===== src/rtl/cpu_pkg.sv =====
// cpu_pkg: shared constants and types for the pipeline slice.
//   DATA_W / REG_AW : datapath and register-address widths
//   NOP_INST        : encoding placed in ID/EX for a bubble
//   *_MSB / *_LSB   : instruction field positions (op, rd, rs, rt)
//   lu_state_e      : load-use stall controller states
//   f_rd/f_rs/f_rt  : instruction field extractors
package cpu_pkg;

  localparam int unsigned DATA_W = 16;
  localparam int unsigned REG_AW = 4;

  localparam logic [DATA_W-1:0] NOP_INST = 16'h0000;

  localparam int unsigned OP_MSB = 15;
  localparam int unsigned OP_LSB = 12;
  localparam int unsigned RD_MSB = 11;
  localparam int unsigned RD_LSB = 8;
  localparam int unsigned RS_MSB = 7;
  localparam int unsigned RS_LSB = 4;
  localparam int unsigned RT_MSB = 3;
  localparam int unsigned RT_LSB = 0;

  typedef enum logic [1:0] {
    ST_RUN    = 2'd0,
    ST_STALL1 = 2'd1,
    ST_STALL2 = 2'd2
  } lu_state_e;

  function automatic logic [REG_AW-1:0] f_rd(input logic [DATA_W-1:0] inst);
    return inst[RD_MSB:RD_LSB];
  endfunction

  function automatic logic [REG_AW-1:0] f_rs(input logic [DATA_W-1:0] inst);
    return inst[RS_MSB:RS_LSB];
  endfunction

  function automatic logic [REG_AW-1:0] f_rt(input logic [DATA_W-1:0] inst);
    return inst[RT_MSB:RT_LSB];
  endfunction

endpackage


===== src/rtl/load_use_fsm.sv =====
// load_use_fsm: load-use hazard detection and the two-bubble stall controller.
//   i_clk, i_rst_n      : clock, synchronous active-low reset
//   i_flush             : kill of the ID-stage instruction (highest priority)
//   i_rd/i_rs/i_rt_ifid : register fields of the instruction in ID
//   i_dmem_wen_id       : active-low store flag of the instruction in ID
//   i_rf_wen_idex, i_mem2reg_idex, i_rf_waddr_idex : instruction in EX
//   o_stall             : hold PC and IF/ID
//   o_bubble            : load a bubble into ID/EX on the next edge
module load_use_fsm
  import cpu_pkg::*;
(
  input  logic              i_clk,
  input  logic              i_rst_n,
  input  logic              i_flush,
  input  logic [REG_AW-1:0] i_rd_ifid,
  input  logic [REG_AW-1:0] i_rs_ifid,
  input  logic [REG_AW-1:0] i_rt_ifid,
  input  logic              i_dmem_wen_id,
  input  logic              i_rf_wen_idex,
  input  logic              i_mem2reg_idex,
  input  logic [REG_AW-1:0] i_rf_waddr_idex,
  output logic              o_stall,
  output logic              o_bubble
);

  lu_state_e r_state;
  lu_state_e w_next_state;
  logic      w_match;
  logic      w_hazard;
  logic      w_stall;
  logic      w_bubble;

  // rd is only a source operand for stores (dmem_wen active-low).
  always_comb begin
    w_match = (i_rf_waddr_idex == i_rs_ifid) ||
              (i_rf_waddr_idex == i_rt_ifid) ||
              (!i_dmem_wen_id && (i_rf_waddr_idex == i_rd_ifid));
  end

  // Detection only in RUN: during the stall states ID/EX holds bubbles.
  always_comb begin
    w_hazard = (r_state == ST_RUN) && i_rf_wen_idex && i_mem2reg_idex &&
               (i_rf_waddr_idex != '0) && w_match;
  end

  // Bubbles are issued on the edges leaving RUN (hazard) and STALL1; the
  // edge leaving STALL2 latches the dependent instruction, so a hazard
  // costs exactly two bubbles.
  always_comb begin
    w_next_state = r_state;
    w_stall      = 1'b0;
    w_bubble     = 1'b0;
    if (i_flush) begin
      w_next_state = ST_RUN;
      w_bubble     = 1'b1;
    end else begin
      case (r_state)
        ST_RUN: begin
          if (w_hazard) begin
            w_next_state = ST_STALL1;
            w_stall      = 1'b1;
            w_bubble     = 1'b1;
          end
        end
        ST_STALL1: begin
          w_next_state = ST_STALL2;
          w_stall      = 1'b1;
          w_bubble     = 1'b1;
        end
        ST_STALL2: begin
          w_next_state = ST_RUN;
        end
        default: begin
          w_next_state = ST_RUN;
          w_bubble     = 1'b1;
        end
      endcase
    end
  end

  always_ff @(posedge i_clk) begin
    if (!i_rst_n) begin
      r_state <= ST_RUN;
    end else begin
      r_state <= w_next_state;
    end
  end

  assign o_stall  = w_stall;
  assign o_bubble = w_bubble;

endmodule


===== src/rtl/id_ex_stage.sv =====
// id_ex_stage: ID/EX pipeline register with load-use stall insertion.
//   clk, rst_n         : clock, synchronous active-low reset
//   inst_ifid          : instruction in ID ([15:12] op, [11:8] rd, [7:4] rs, [3:0] rt)
//   rdata1_id/2_id     : register-file data for rs/rt
//   rf_wen_id, mem2reg_id : active-high decoder controls
//   dmem_wen_id        : active-low data-memory write enable
//   flush              : branch-taken kill of the ID instruction
//   *_idex             : registered instruction, operands and controls
//   rf_waddr_idex      : destination register of the EX instruction
//   stall              : hold PC and IF/ID
module id_ex_stage
  import cpu_pkg::*;
(
  input  logic              clk,
  input  logic              rst_n,
  input  logic [DATA_W-1:0] inst_ifid,
  input  logic [DATA_W-1:0] rdata1_id,
  input  logic [DATA_W-1:0] rdata2_id,
  input  logic              rf_wen_id,
  input  logic              mem2reg_id,
  input  logic              dmem_wen_id,
  input  logic              flush,
  output logic [DATA_W-1:0] inst_idex,
  output logic [DATA_W-1:0] rdata1_idex,
  output logic [DATA_W-1:0] rdata2_idex,
  output logic              rf_wen_idex,
  output logic              mem2reg_idex,
  output logic              dmem_wen_idex,
  output logic [REG_AW-1:0] rf_waddr_idex,
  output logic              stall
);

  logic [DATA_W-1:0] r_inst;
  logic [DATA_W-1:0] r_rdata1;
  logic [DATA_W-1:0] r_rdata2;
  logic              r_rf_wen;
  logic              r_mem2reg;
  logic              r_dmem_wen;
  logic              w_bubble;
  logic              w_stall;

  load_use_fsm u_load_use_fsm (
    .i_clk           (clk),
    .i_rst_n         (rst_n),
    .i_flush         (flush),
    .i_rd_ifid       (f_rd(inst_ifid)),
    .i_rs_ifid       (f_rs(inst_ifid)),
    .i_rt_ifid       (f_rt(inst_ifid)),
    .i_dmem_wen_id   (dmem_wen_id),
    .i_rf_wen_idex   (r_rf_wen),
    .i_mem2reg_idex  (r_mem2reg),
    .i_rf_waddr_idex (f_rd(r_inst)),
    .o_stall         (w_stall),
    .o_bubble        (w_bubble)
  );

  // A bubble is an instruction with no side effects: no register write,
  // no load, store disabled (active-low enable held high).
  always_ff @(posedge clk) begin
    if (!rst_n || w_bubble) begin
      r_inst     <= NOP_INST;
      r_rdata1   <= '0;
      r_rdata2   <= '0;
      r_rf_wen   <= 1'b0;
      r_mem2reg  <= 1'b0;
      r_dmem_wen <= 1'b1;
    end else begin
      r_inst     <= inst_ifid;
      r_rdata1   <= rdata1_id;
      r_rdata2   <= rdata2_id;
      r_rf_wen   <= rf_wen_id;
      r_mem2reg  <= mem2reg_id;
      r_dmem_wen <= dmem_wen_id;
    end
  end

  assign inst_idex     = r_inst;
  assign rdata1_idex   = r_rdata1;
  assign rdata2_idex   = r_rdata2;
  assign rf_wen_idex   = r_rf_wen;
  assign mem2reg_idex  = r_mem2reg;
  assign dmem_wen_idex = r_dmem_wen;
  assign rf_waddr_idex = f_rd(r_inst);
  assign stall         = w_stall;

endmodule


===== config.mk =====
export PLATFORM = asap7
export DESIGN_NAME = id_ex_stage
export DESIGN_NICKNAME = d
export VERILOG_FILES = /design/src/rtl/cpu_pkg.sv /design/src/rtl/load_use_fsm.sv /design/src/rtl/id_ex_stage.sv
export SDC_FILE = /design/constraint.sdc
export NUM_CORES = 1
export LEC_CHECK = 0
export BUFFER_PORTS_ARGS = -buffer_cell BUFx2_ASAP7_75t_R
export CAP_MARGIN = 10
export CORE_MARGIN = 0.75
export CORE_UTILIZATION = 30
export CORNER = TC
export CTS_CLUSTER_SIZE = 28
export DETAILED_ROUTE_END_ITERATION = 8
export HOLD_SLACK_MARGIN = 12.0
export SLEW_MARGIN = 10
export SYNTH_ARGS = -nofsm -noshare
export SYNTH_HDL_FRONTEND = slang
export SYNTH_SLANG_ARGS = --single-unit

===== constraint.sdc =====
# times in ps, capacitances in fF
create_clock -name clk -period 420 [get_ports clk]
set_clock_uncertainty 5 [all_clocks]
set_input_delay 0 -clock clk [delete_from_list [all_inputs] [get_ports clk]]
set_output_delay 0 -clock clk [all_outputs]
set_load 2 [all_outputs]

==> flow_summary.json, run 1 <==
{
  "max_slew.worst_pin.slew_ps": 144,
  "worst-setup-path-type": "reg2reg",
  "crit_end_element": "flop",
  "yosysUniqueCellTypes": 18,
  "post_route_cells_drive_above_1_share": 0.746,
  "route.vias.total": 2991,
  "gp_routability_congestion": 0.526,
  "final.period_utilization": 0.831,
  "num-nets-final": 561,
  "syn_inst": 204,
  "synth_largest_area_cell": "DFFHQNx1_ASAP7_75t_R",
  "die_area_sq_um": 128,
  "cts_tree": "done",
  "tritoncts.num_buffers": 5,
  "nFillCells": 462,
  "cts_resized": 0,
  "number_of_global_route_vias_before_repair": 2704,
  "cap_viol_max_count": 0,
  "drt-total-wl_microns": 833,
  "syn_area_sq_um": 28.8,
  "wl_per_cell_microns": 1.44,
  "fp.dieH_microns": 11.3,
  "synth.most_common_cell": "INVx1_ASAP7_75t_R",
  "slew_violations": 0,
  "numPlacedInstances": 368,
  "power_density_nw_per_um2": 5460,
  "routed_via_density": 5.16,
  "status": "finished with violations",
  "syn-mean-instance-area_sq_um": 0.141,
  "pre_repair_dr_iteration_count": 2,
  "placement.cell_area_sq_um": 37.5,
  "critical_path_arrival_ps": 389,
  "hold_ws_ps": -1.95,
  "grt.overflow.total": 0,
  "synthTopCellsByArea": "DFFHQNx1_ASAP7_75t_R, AND4x2_ASAP7_75t_R, INVx1_ASAP7_75t_R",
  "layout.core_utilization": 0.558,
  "violations": "hold timing",
  "seq_area_frac_synth": 0.537,
  "floorplan.die.width_microns": 11.3,
  "final_design_area_no_fill_sq_um": 53.0,
  "core-area_sq_um": 95.0,
  "synth_fp_nets": 258,
  "ctsHtreeMaxLevel": 2,
  "power.static_leakage_nw": 48.7,
  "post_layout_nonfiller_instances": 580,
  "ant_nets": 0,
  "hold_violations": 13,
  "first_pass_grt_wire_length_microns": 1110,
  "io_pins": 110,
  "flow.area_growth_from_synthesis_pct": 84.1,
  "clock_sinks": 53,
  "clk_transition_reported_paths_ps": 46,
  "detailedPlacementHpwl_microns": 439,
  "cts.path.max_buffers": 2,
  "worst_slew_margin_rel": 0.550,
  "synth.ff_latch_count": 53,
  "post_synth_most_frequent_cells": "INVx1_ASAP7_75t_R, DFFHQNx1_ASAP7_75t_R, AND4x2_ASAP7_75t_R",
  "core.rowCount": 36,
  "insertion_delay_ps": 57,
  "largest_net_degree_at_the_start_of_global_routing": 53,
  "cp.required_ps": 460,
  "remaining_drc_errors": 0,
  "tot_gr_track_use": 0.0679,
  "initial_core_util": 0.303,
  "period_needed_ps": 349,
  "place.port_buffers": 109,
  "antenna_cells_inserted": 0,
  "max_freq_ghz": 2.86,
  "ctsRootBufferMaster": "BUFx2_ASAP7_75t_R",
  "drt_iter0_markers": 29,
  "finalPower_uw": 289,
  "timing.critical_path.from_type": "flop",
  "yosysWarningCount": 1,
  "synth_top_area_share": 0.537,
  "worstHoldPathType": "in2reg",
  "setup_total_negative_slack_ps": 0,
  "critPathMaxFanout": 28,
  "rsz0062_at_grt": "false",
  "setup_viol_count_final": 0,
  "dominantRegCellSynth": "DFFHQNx1_ASAP7_75t_R",
  "power.ir.vdd_worst_mv": 1.75,
  "async_flop_share": 0
}
==> worst paths after layout <==
check / from / to / slack, ps / depth (start not counted)
setup / recovery: inst_idex[8]$_SDFF_PP0_ / inst_idex[2]$_SDFF_PP0_ / 71 / 6
setup reg to reg: inst_idex[8]$_SDFF_PP0_ / inst_idex[2]$_SDFF_PP0_ / 71 / 6
hold / removal: rdata1_id[5] / rdata1_idex[5]$_SDFF_PP0_ / -2 / 5
hold reg to reg: u_load_use_fsm.r_state[1]$_SDFFE_PP0P_ / u_load_use_fsm.r_state[1]$_SDFFE_PP0P_ / 48 / 1
==> stage by stage <==
step | setup slack, ps | hold WS, ps
2_1_floorplan | 164 | -2.23
3_3_place_gp | 107 | 15.6
3_5_place_dp | 105 | 15.6
4_1_cts | 73.6 | -54.1
5_1_grt | 59.7 | -5.38
6_report | 70.9 | -1.95
==> power by group <==
| group | switching, mW | internal, mW |
|---|---|---|
| logic | 0.0234 | 0.0444 |
| registers | 0.00252 | 0.153 |
| clock network | 0.0448 | 0.0212 |
==> sequential cells by signal (all words and copies together) (netlist names) <==
signal                  flops
dmem_wen_idex               1
inst_idex                  16
mem2reg_idex                1
rdata1_idex                16
rdata2_idex                16
rf_wen_idex                 1
u_load_use_fsm.r_state      2
==> critical path, cell delays in order (launching register included) <==
cell                  delay [ps]
DFFHQNx1_ASAP7_75t_R          83
AND4x2_ASAP7_75t_R            44
OR5x2_ASAP7_75t_R             26
AO31x2_ASAP7_75t_R            59
BUFx6f_ASAP7_75t_R            43
AND4x2_ASAP7_75t_R            40
BUFx2_ASAP7_75t_R             19
==> cell type report <==
cell class / count / area, sq um / share of cell area
well taps: 72 / 2.10 / 0.0396
flip-flops and latches: 53 / 15.5 / 0.292
clock buffers: 8 / 0.627 / 0.0118
repair buffers: 316 / 23.1 / 0.436
inverters: 55 / 2.41 / 0.0454
multi-input cells: 76 / 9.27 / 0.175
==> cell usage in the layout, fill, tap and decap left out, drive strengths merged <==
cell / Yosys / final
AO31: 1 / 1
NOR2: 2 / 2
XNOR2: 12 / 12
AOI211: 1 / 1
OR5: 2 / 2
NAND2: 1 / 1
OR4: 2 / 2
OR3: 1 / 1
AND3: 3 / 3
AND4: 51 / 51
BUF: 20 / 324
DFFHQN: 53 / 53
INV: 55 / 55
==> timing repair <==
item	4_1_cts	5_1_grt
setup buffers	0	0
hold buffers	102	102
hold endpoints to repair	52	52
==> kinds of logic after synthesis <==
group                     Yosys count  share of synthesized area
AOI/OAI and AO/OA                   2                     0.0142
xor gates and xnor gates           12                     0.0684
buffers and inverters              75                      0.141
DFF                                53                      0.537
and+or+nand+nor                    62                      0.239
==> per-layer routing <==
layer	routed length, microns	GRT usage	up-vias
M2	272	0.125	1514
M6	0	0	0
M4	72	0.0320	60
M7	0	0	-
M1	-	-	1257
M5	51	0.0379	0
M3	437	0.139	160
Note: power is estimated with default switching activity, not from simulation.
==> run 2, diff against run 1 <==
==> constraint.sdc (replaced) <==
# times in ps, capacitances in fF
create_clock -name clk -period 330 [get_ports clk]
set_clock_uncertainty 5 [all_clocks]
set_input_delay 0 -clock clk [delete_from_list [all_inputs] [get_ports clk]]
set_output_delay 0 -clock clk [all_outputs]
set_load 2 [all_outputs]
==> run 2 against run 1 <==
Effect of this change: the run still ends with hold timing unresolved; combinational power is 27% higher; design area is 1.2% higher; global-route usage hardly changed; clock power is 48% higher; largest power group unchanged.
==> flow_summary.json, run 2 (synthesized netlist as in run 1, its figures left out) <==
{
  "critical_path_arrival_ps": 352,
  "timing.critical_path.from_type": "flop",
  "status": "finished with violations",
  "numPlacedInstances": 371,
  "setup_viol_count_final": 0,
  "post_layout_nonfiller_instances": 584,
  "fp.dieH_microns": 11.3,
  "period_needed_ps": 309,
  "finalWorstSetupSlack_ps": 20.7,
  "mostFrequentLayoutCells": "BUFx2_ASAP7_75t_R, INVx1_ASAP7_75t_R, DFFHQNx1_ASAP7_75t_R",
  "power.static_leakage_nw": 50.1,
  "hold_violations": 18,
  "setup_total_negative_slack_ps": 0,
  "multiInputGateArea_sq_um": 9.27,
  "final_design_area_no_fill_sq_um": 53.6,
  "tritoncts.num_buffers": 5,
  "largest_net_degree_at_the_start_of_global_routing": 53,
  "mostFrequentLayoutCell": "BUFx2_ASAP7_75t_R",
  "cp.required_ps": 372,
  "ctsRootBufferMaster": "BUFx2_ASAP7_75t_R",
  "max_freq_ghz": 3.23,
  "layout.area.seq_sq_um": 15.5,
  "pre_repair_dr_iteration_count": 4,
  "crit_path_frequent_cell": "AND4x2_ASAP7_75t_R",
  "floorplan.die.width_microns": 11.3,
  "nFillCells": 448,
  "max_slew.worst_pin.slew_ps": 159,
  "route.vias.total": 2951,
  "finalPower_uw": 382,
  "place.port_buffers": 109,
  "number_of_global_route_vias_before_repair": 2739,
  "grt.overflow.total": 0,
  "placement.cell_area_sq_um": 37.8,
  "detailedPlacementHpwl_microns": 450,
  "routed_via_density": 5.05,
  "final.period_utilization": 0.937,
  "worst_slew_margin_rel": 0.503,
  "hold_ws_ps": -3.79,
  "clk_transition_reported_paths_ps": 45,
  "remaining_drc_errors": 0,
  "drt-total-wl_microns": 808,
  "slew_violations": 0,
  "antenna_cells_inserted": 0,
  "placement.setup.worst_slack_ps": 35.7,
  "clock_sinks": 53,
  "power.ir.vdd_worst_mv": 2.20,
  "ctsHtreeMaxLevel": 2,
  "worst_path_largest_cell_delay_ps": 81,
  "core.rowCount": 36,
  "layout.core_utilization": 0.564,
  "worst_path_max_delay_cell": "DFFHQNx1_ASAP7_75t_R",
  "flow.area_growth_from_synthesis_pct": 86.2,
  "insertion_delay_ps": 57,
  "critPathTopFamily": "simple AND/OR/NAND/NOR gates",
  "core-area_sq_um": 95.0,
  "critPathMaxFanout": 18,
  "cap_viol_max_count": 0,
  "ant_nets": 0,
  "num-nets-final": 565,
  "io_pins": 110,
  "initial_core_util": 0.303,
  "wl_per_cell_microns": 1.38,
  "die_area_sq_um": 128,
  "cts_tree": "done",
  "worst-setup-path-type": "reg2reg",
  "power_density_nw_per_um2": 7120,
  "timing.critical_path.buf_inv": 3,
  "worstHoldPathType": "in2reg",
  "drt_iter0_markers": 40,
  "crit_end_element": "flop",
  "gp_routability_congestion": 0.555,
  "cts.path.max_buffers": 2,
  "crit_path_cell_trace": "AND4x2 > OR5x2 > AO31x2 > BUFx3 > BUFx6f > AND4x2 > BUFx2",
  "tot_gr_track_use": 0.0682,
  "first_pass_grt_wire_length_microns": 1110,
  "post_route_cells_drive_above_1_share": 0.750,
  "rsz0062_at_grt": "false",
  "violations": "hold timing"
}
-- run 2: cell count changes in the layout (fill, tap and decap cells not counted) --
cell	previous run	this run
BUFx3_ASAP7_75t_R	2	6
BUFx10_ASAP7_75t_R	0	1
DFFHQNx2_ASAP7_75t_R	1	2
BUFx4f_ASAP7_75t_R	1	2
BUFx6f_ASAP7_75t_R	1	2
DFFHQNx1_ASAP7_75t_R	52	51
BUFx2_ASAP7_75t_R	320	317
-- run 2: final timing paths --
| path | start | endpoint | slack (ps) | depth (start not counted) |
|---|---|---|---|---|
| worst max-delay path | inst_idex[8]$_SDFF_PP0_ | rdata1_idex[11]$_SDFF_PP0_ | 21 | 7 |
| worst min-delay path | rdata2_id[12] | rdata2_idex[12]$_SDFF_PP0_ | -4 | 5 |
| worst max register to register | inst_idex[8]$_SDFF_PP0_ | rdata1_idex[11]$_SDFF_PP0_ | 21 | 7 |
| worst min register to register | u_load_use_fsm.r_state[1]$_SDFFE_PP0P_ | u_load_use_fsm.r_state[1]$_SDFFE_PP0P_ | 49 | 1 |
-- run 2: worst min-delay path, delay by kind of cell --
| family | cells | cell delay (ps) |
|---|---|---|
| simple gates | 1 | 14 |
| buf+inv | 4 | 66 |
-- run 2: repair_timing --
item / 4_1_cts / 5_1_grt
endpoints found under the hold margin: 53 / 53
setup endpoints to repair: 1 / 0
hold buffers: 102 / 101
setup buffers: 2 / 0
gates resized for setup: 1 / 0
-- run 2: final cells by class --
| cell class | instances | area share |
|---|---|---|
| repair buffers | 320 | 0.439 |
| flip-flops and latches | 53 | 0.289 |
| multi-input cells | 76 | 0.173 |
| inverters | 55 | 0.0449 |
| well taps | 72 | 0.0392 |
| clock buffers | 8 | 0.0150 |
-- run 2: power by group --
part / internal [mW] / switching (mW)
clock network: 0.0392 / 0.0583
logic: 0.0566 / 0.0296
registers: 0.195 / 0.00313
total: 0.291 / 0.0910
-- run 2: routing by layer --
metal	vias up	global-route usage	wire length (microns)
M7	-	0	0
M6	0	0	0
M5	0	0.0315	55
M4	68	0.0368	74
M3	166	0.146	423
M2	1453	0.119	255
M1	1264	-	-
==> run 3, diff against run 2 <==
--- a/config.mk
+++ b/config.mk
@@ -10,10 +10,11 @@
 export CORE_MARGIN = 0.75
 export CORE_UTILIZATION = 30
 export CORNER = TC
+export CTS_BUF_LIST = BUFx4_ASAP7_75t_R
 export CTS_CLUSTER_SIZE = 28
 export DETAILED_ROUTE_END_ITERATION = 8
 export HOLD_SLACK_MARGIN = 12.0
-export SLEW_MARGIN = 10
+export SLEW_MARGIN = 20
 export SYNTH_ARGS = -nofsm -noshare
 export SYNTH_HDL_FRONTEND = slang
 export SYNTH_SLANG_ARGS = --single-unit
==> run 3 against run 2 <==
Effect of this change: the flow now finishes without violations; die area unchanged; utilization rose by 0.17 points; critical path depth decreased by 2; register-to-register slack improved by 14 ps; design area grew 0.30%; critical path type is now reg2out; wire length fell by 4.1%; flip-flop and latch count unchanged.
==> flow_summary.json, run 3 (synthesized netlist as in run 1, its figures left out) <==
{
  "ff2ff_path_depth": 7,
  "initial_core_util": 0.303,
  "worst_path_max_delay_cell": "DFFHQNx1_ASAP7_75t_R",
  "critPathTopFamily": "flip-flops",
  "reg2reg_slack_ps": 35,
  "critical_path_arrival_ps": 298,
  "cts.path.max_buffers": 2,
  "ctsHtreeMaxLevel": 2,
  "nFillCells": 457,
  "place.port_buffers": 109,
  "die_area_sq_um": 128,
  "power.static_leakage_nw": 50.6,
  "timing.critical_path.from_type": "flop",
  "worst_slew_margin_rel": 0.533,
  "placement.setup.worst_slack_ps": 35.7,
  "status": "complete, no violations",
  "slew_violations": 0,
  "number_of_global_route_vias_before_repair": 2717,
  "period_needed_ps": 303,
  "critPathMaxFanout": 5,
  "post_route_cells_drive_above_1_share": 0.753,
  "core.rowCount": 36,
  "crit_end_element": "output pin",
  "hold-path-cell-count": 5,
  "core-area_sq_um": 95.0,
  "pre_repair_dr_iteration_count": 2,
  "ant_nets": 0,
  "layout.area.seq_sq_um": 15.5,
  "mostFrequentLayoutCell": "BUFx2_ASAP7_75t_R",
  "cp.required_ps": 325,
  "finalPower_uw": 373,
  "route.vias.total": 2934,
  "grt.overflow.total": 0,
  "timing.critical_path.buf_inv": 1,
  "tot_gr_track_use": 0.0677,
  "power_density_nw_per_um2": 6940,
  "flow.area_growth_from_synthesis_pct": 86.8,
  "mostFrequentLayoutCells": "BUFx2_ASAP7_75t_R, INVx1_ASAP7_75t_R, DFFHQNx1_ASAP7_75t_R",
  "clk_transition_reported_paths_ps": 28,
  "worst_path_largest_cell_delay_ps": 76,
  "max_slew.worst_pin.slew_ps": 149,
  "tritoncts.num_buffers": 5,
  "worstHoldPathType": "in2reg",
  "wl_per_cell_microns": 1.32,
  "antenna_cells_inserted": 0,
  "hold_path.startpoint": "inst_ifid[9]",
  "fp.dieH_microns": 11.3,
  "hold_path_end": "inst_idex[9]$_SDFF_PP0_",
  "routed_via_density": 5.00,
  "crit_path_cell_trace": "XNOR2x2 > OR5x1 > AO31x2 > AOI211x1 > BUFx2",
  "multiInputGateArea_sq_um": 9.27,
  "first_pass_grt_wire_length_microns": 1110,
  "setup_viol_count_final": 0,
  "cap_viol_max_count": 0,
  "finalWorstSetupSlack_ps": 27.5,
  "clock_sinks": 53,
  "floorplan.die.width_microns": 11.3,
  "worst-setup-path-type": "reg2out",
  "hold_ws_ps": 4.20,
  "ctsRootBufferMaster": "BUFx4_ASAP7_75t_R",
  "remaining_drc_errors": 0,
  "max_freq_ghz": 3.31,
  "hold_violations": 0,
  "drt-total-wl_microns": 775,
  "num-nets-final": 568,
  "insertion_delay_ps": 58,
  "gp_routability_congestion": 0.555,
  "cts_tree": "done",
  "rsz0062_at_grt": "false",
  "final_design_area_no_fill_sq_um": 53.8,
  "critical_path.reg2reg.startpoint": "inst_idex[10]$_SDFF_PP0_",
  "placement.cell_area_sq_um": 37.8,
  "drt_iter0_markers": 34,
  "regToRegEndpoint": "rdata2_idex[8]$_SDFF_PP0_",
  "detailedPlacementHpwl_microns": 450,
  "final.period_utilization": 0.917,
  "io_pins": 110,
  "power.ir.vdd_worst_mv": 2.39,
  "largest_net_degree_at_the_start_of_global_routing": 53,
  "setup_total_negative_slack_ps": 0
}
## run 3: how the worst max path moves through the flow
stage                     cells past startpoint                startpoint  slack [ps]                    endpoint
final                                         5  inst_idex[11]$_SDFF_PP0_          27                       stall
after global routing                          5  inst_idex[11]$_SDFF_PP0_          17                       stall
after CTS                                     5   inst_idex[9]$_SDFF_PP0_           1                       stall
after detailed placement                      5   inst_idex[9]$_SDFF_PP0_          36   rdata1_idex[9]$_SDFF_PP0_
after global placement                        5   inst_idex[9]$_SDFF_PP0_          39  rdata2_idex[15]$_SDFF_PP0_
after floorplan                               5   inst_idex[8]$_SDFF_PP0_          74     inst_idex[0]$_SDFF_PP0_
## run 3: timing repair
action / in CTS / in global routing
setup buffers: 0 / 5
gates resized for setup: 0 / 2
setup endpoints to repair: 0 / 1
hold buffers: 102 / 101
hold endpoints to repair: 53 / 53
## run 3: area by class of cell
cell class	count	area share
Timing Repair Buffer	323	0.443
Clock buffer	5	0.00949
Inverter	55	0.0447
Tap cell	72	0.0390
Sequential cell	53	0.288
Clock inverter	3	0.00325
Multi-Input combinational cell	76	0.172
## run 3: power breakdown
group	internal [mW]	leakage [nW]	switching, mW
logic	0.0566	37.9	0.0294
registers	0.195	12.0	0.00316
clock network	0.0301	0.750	0.0585
total	0.282	50.6	0.0910
## run 3: layer usage
layer	vias up	wire (microns)	global-route usage
M2	1442	256	0.119
M7	-	0	0
M6	0	0	0
M1	1271	-	-
M3	163	400	0.145
M5	0	45	0.0295
M4	58	73	0.0365
## run 3: tightest hold or removal path, cell delays in order
cell and delay [ps]:
BUFx2_ASAP7_75t_R 15, BUFx2_ASAP7_75t_R 20, BUFx2_ASAP7_75t_R 19, AND4x2_ASAP7_75t_R 16, BUFx2_ASAP7_75t_R 17
## run 3: per-stage QoR
step                      utilization  cells
after floorplan                     -    204
after global placement          0.398    371
after detailed placement        0.398    371
after CTS                       0.484    481
after global routing            0.566    587
final                           0.566    587
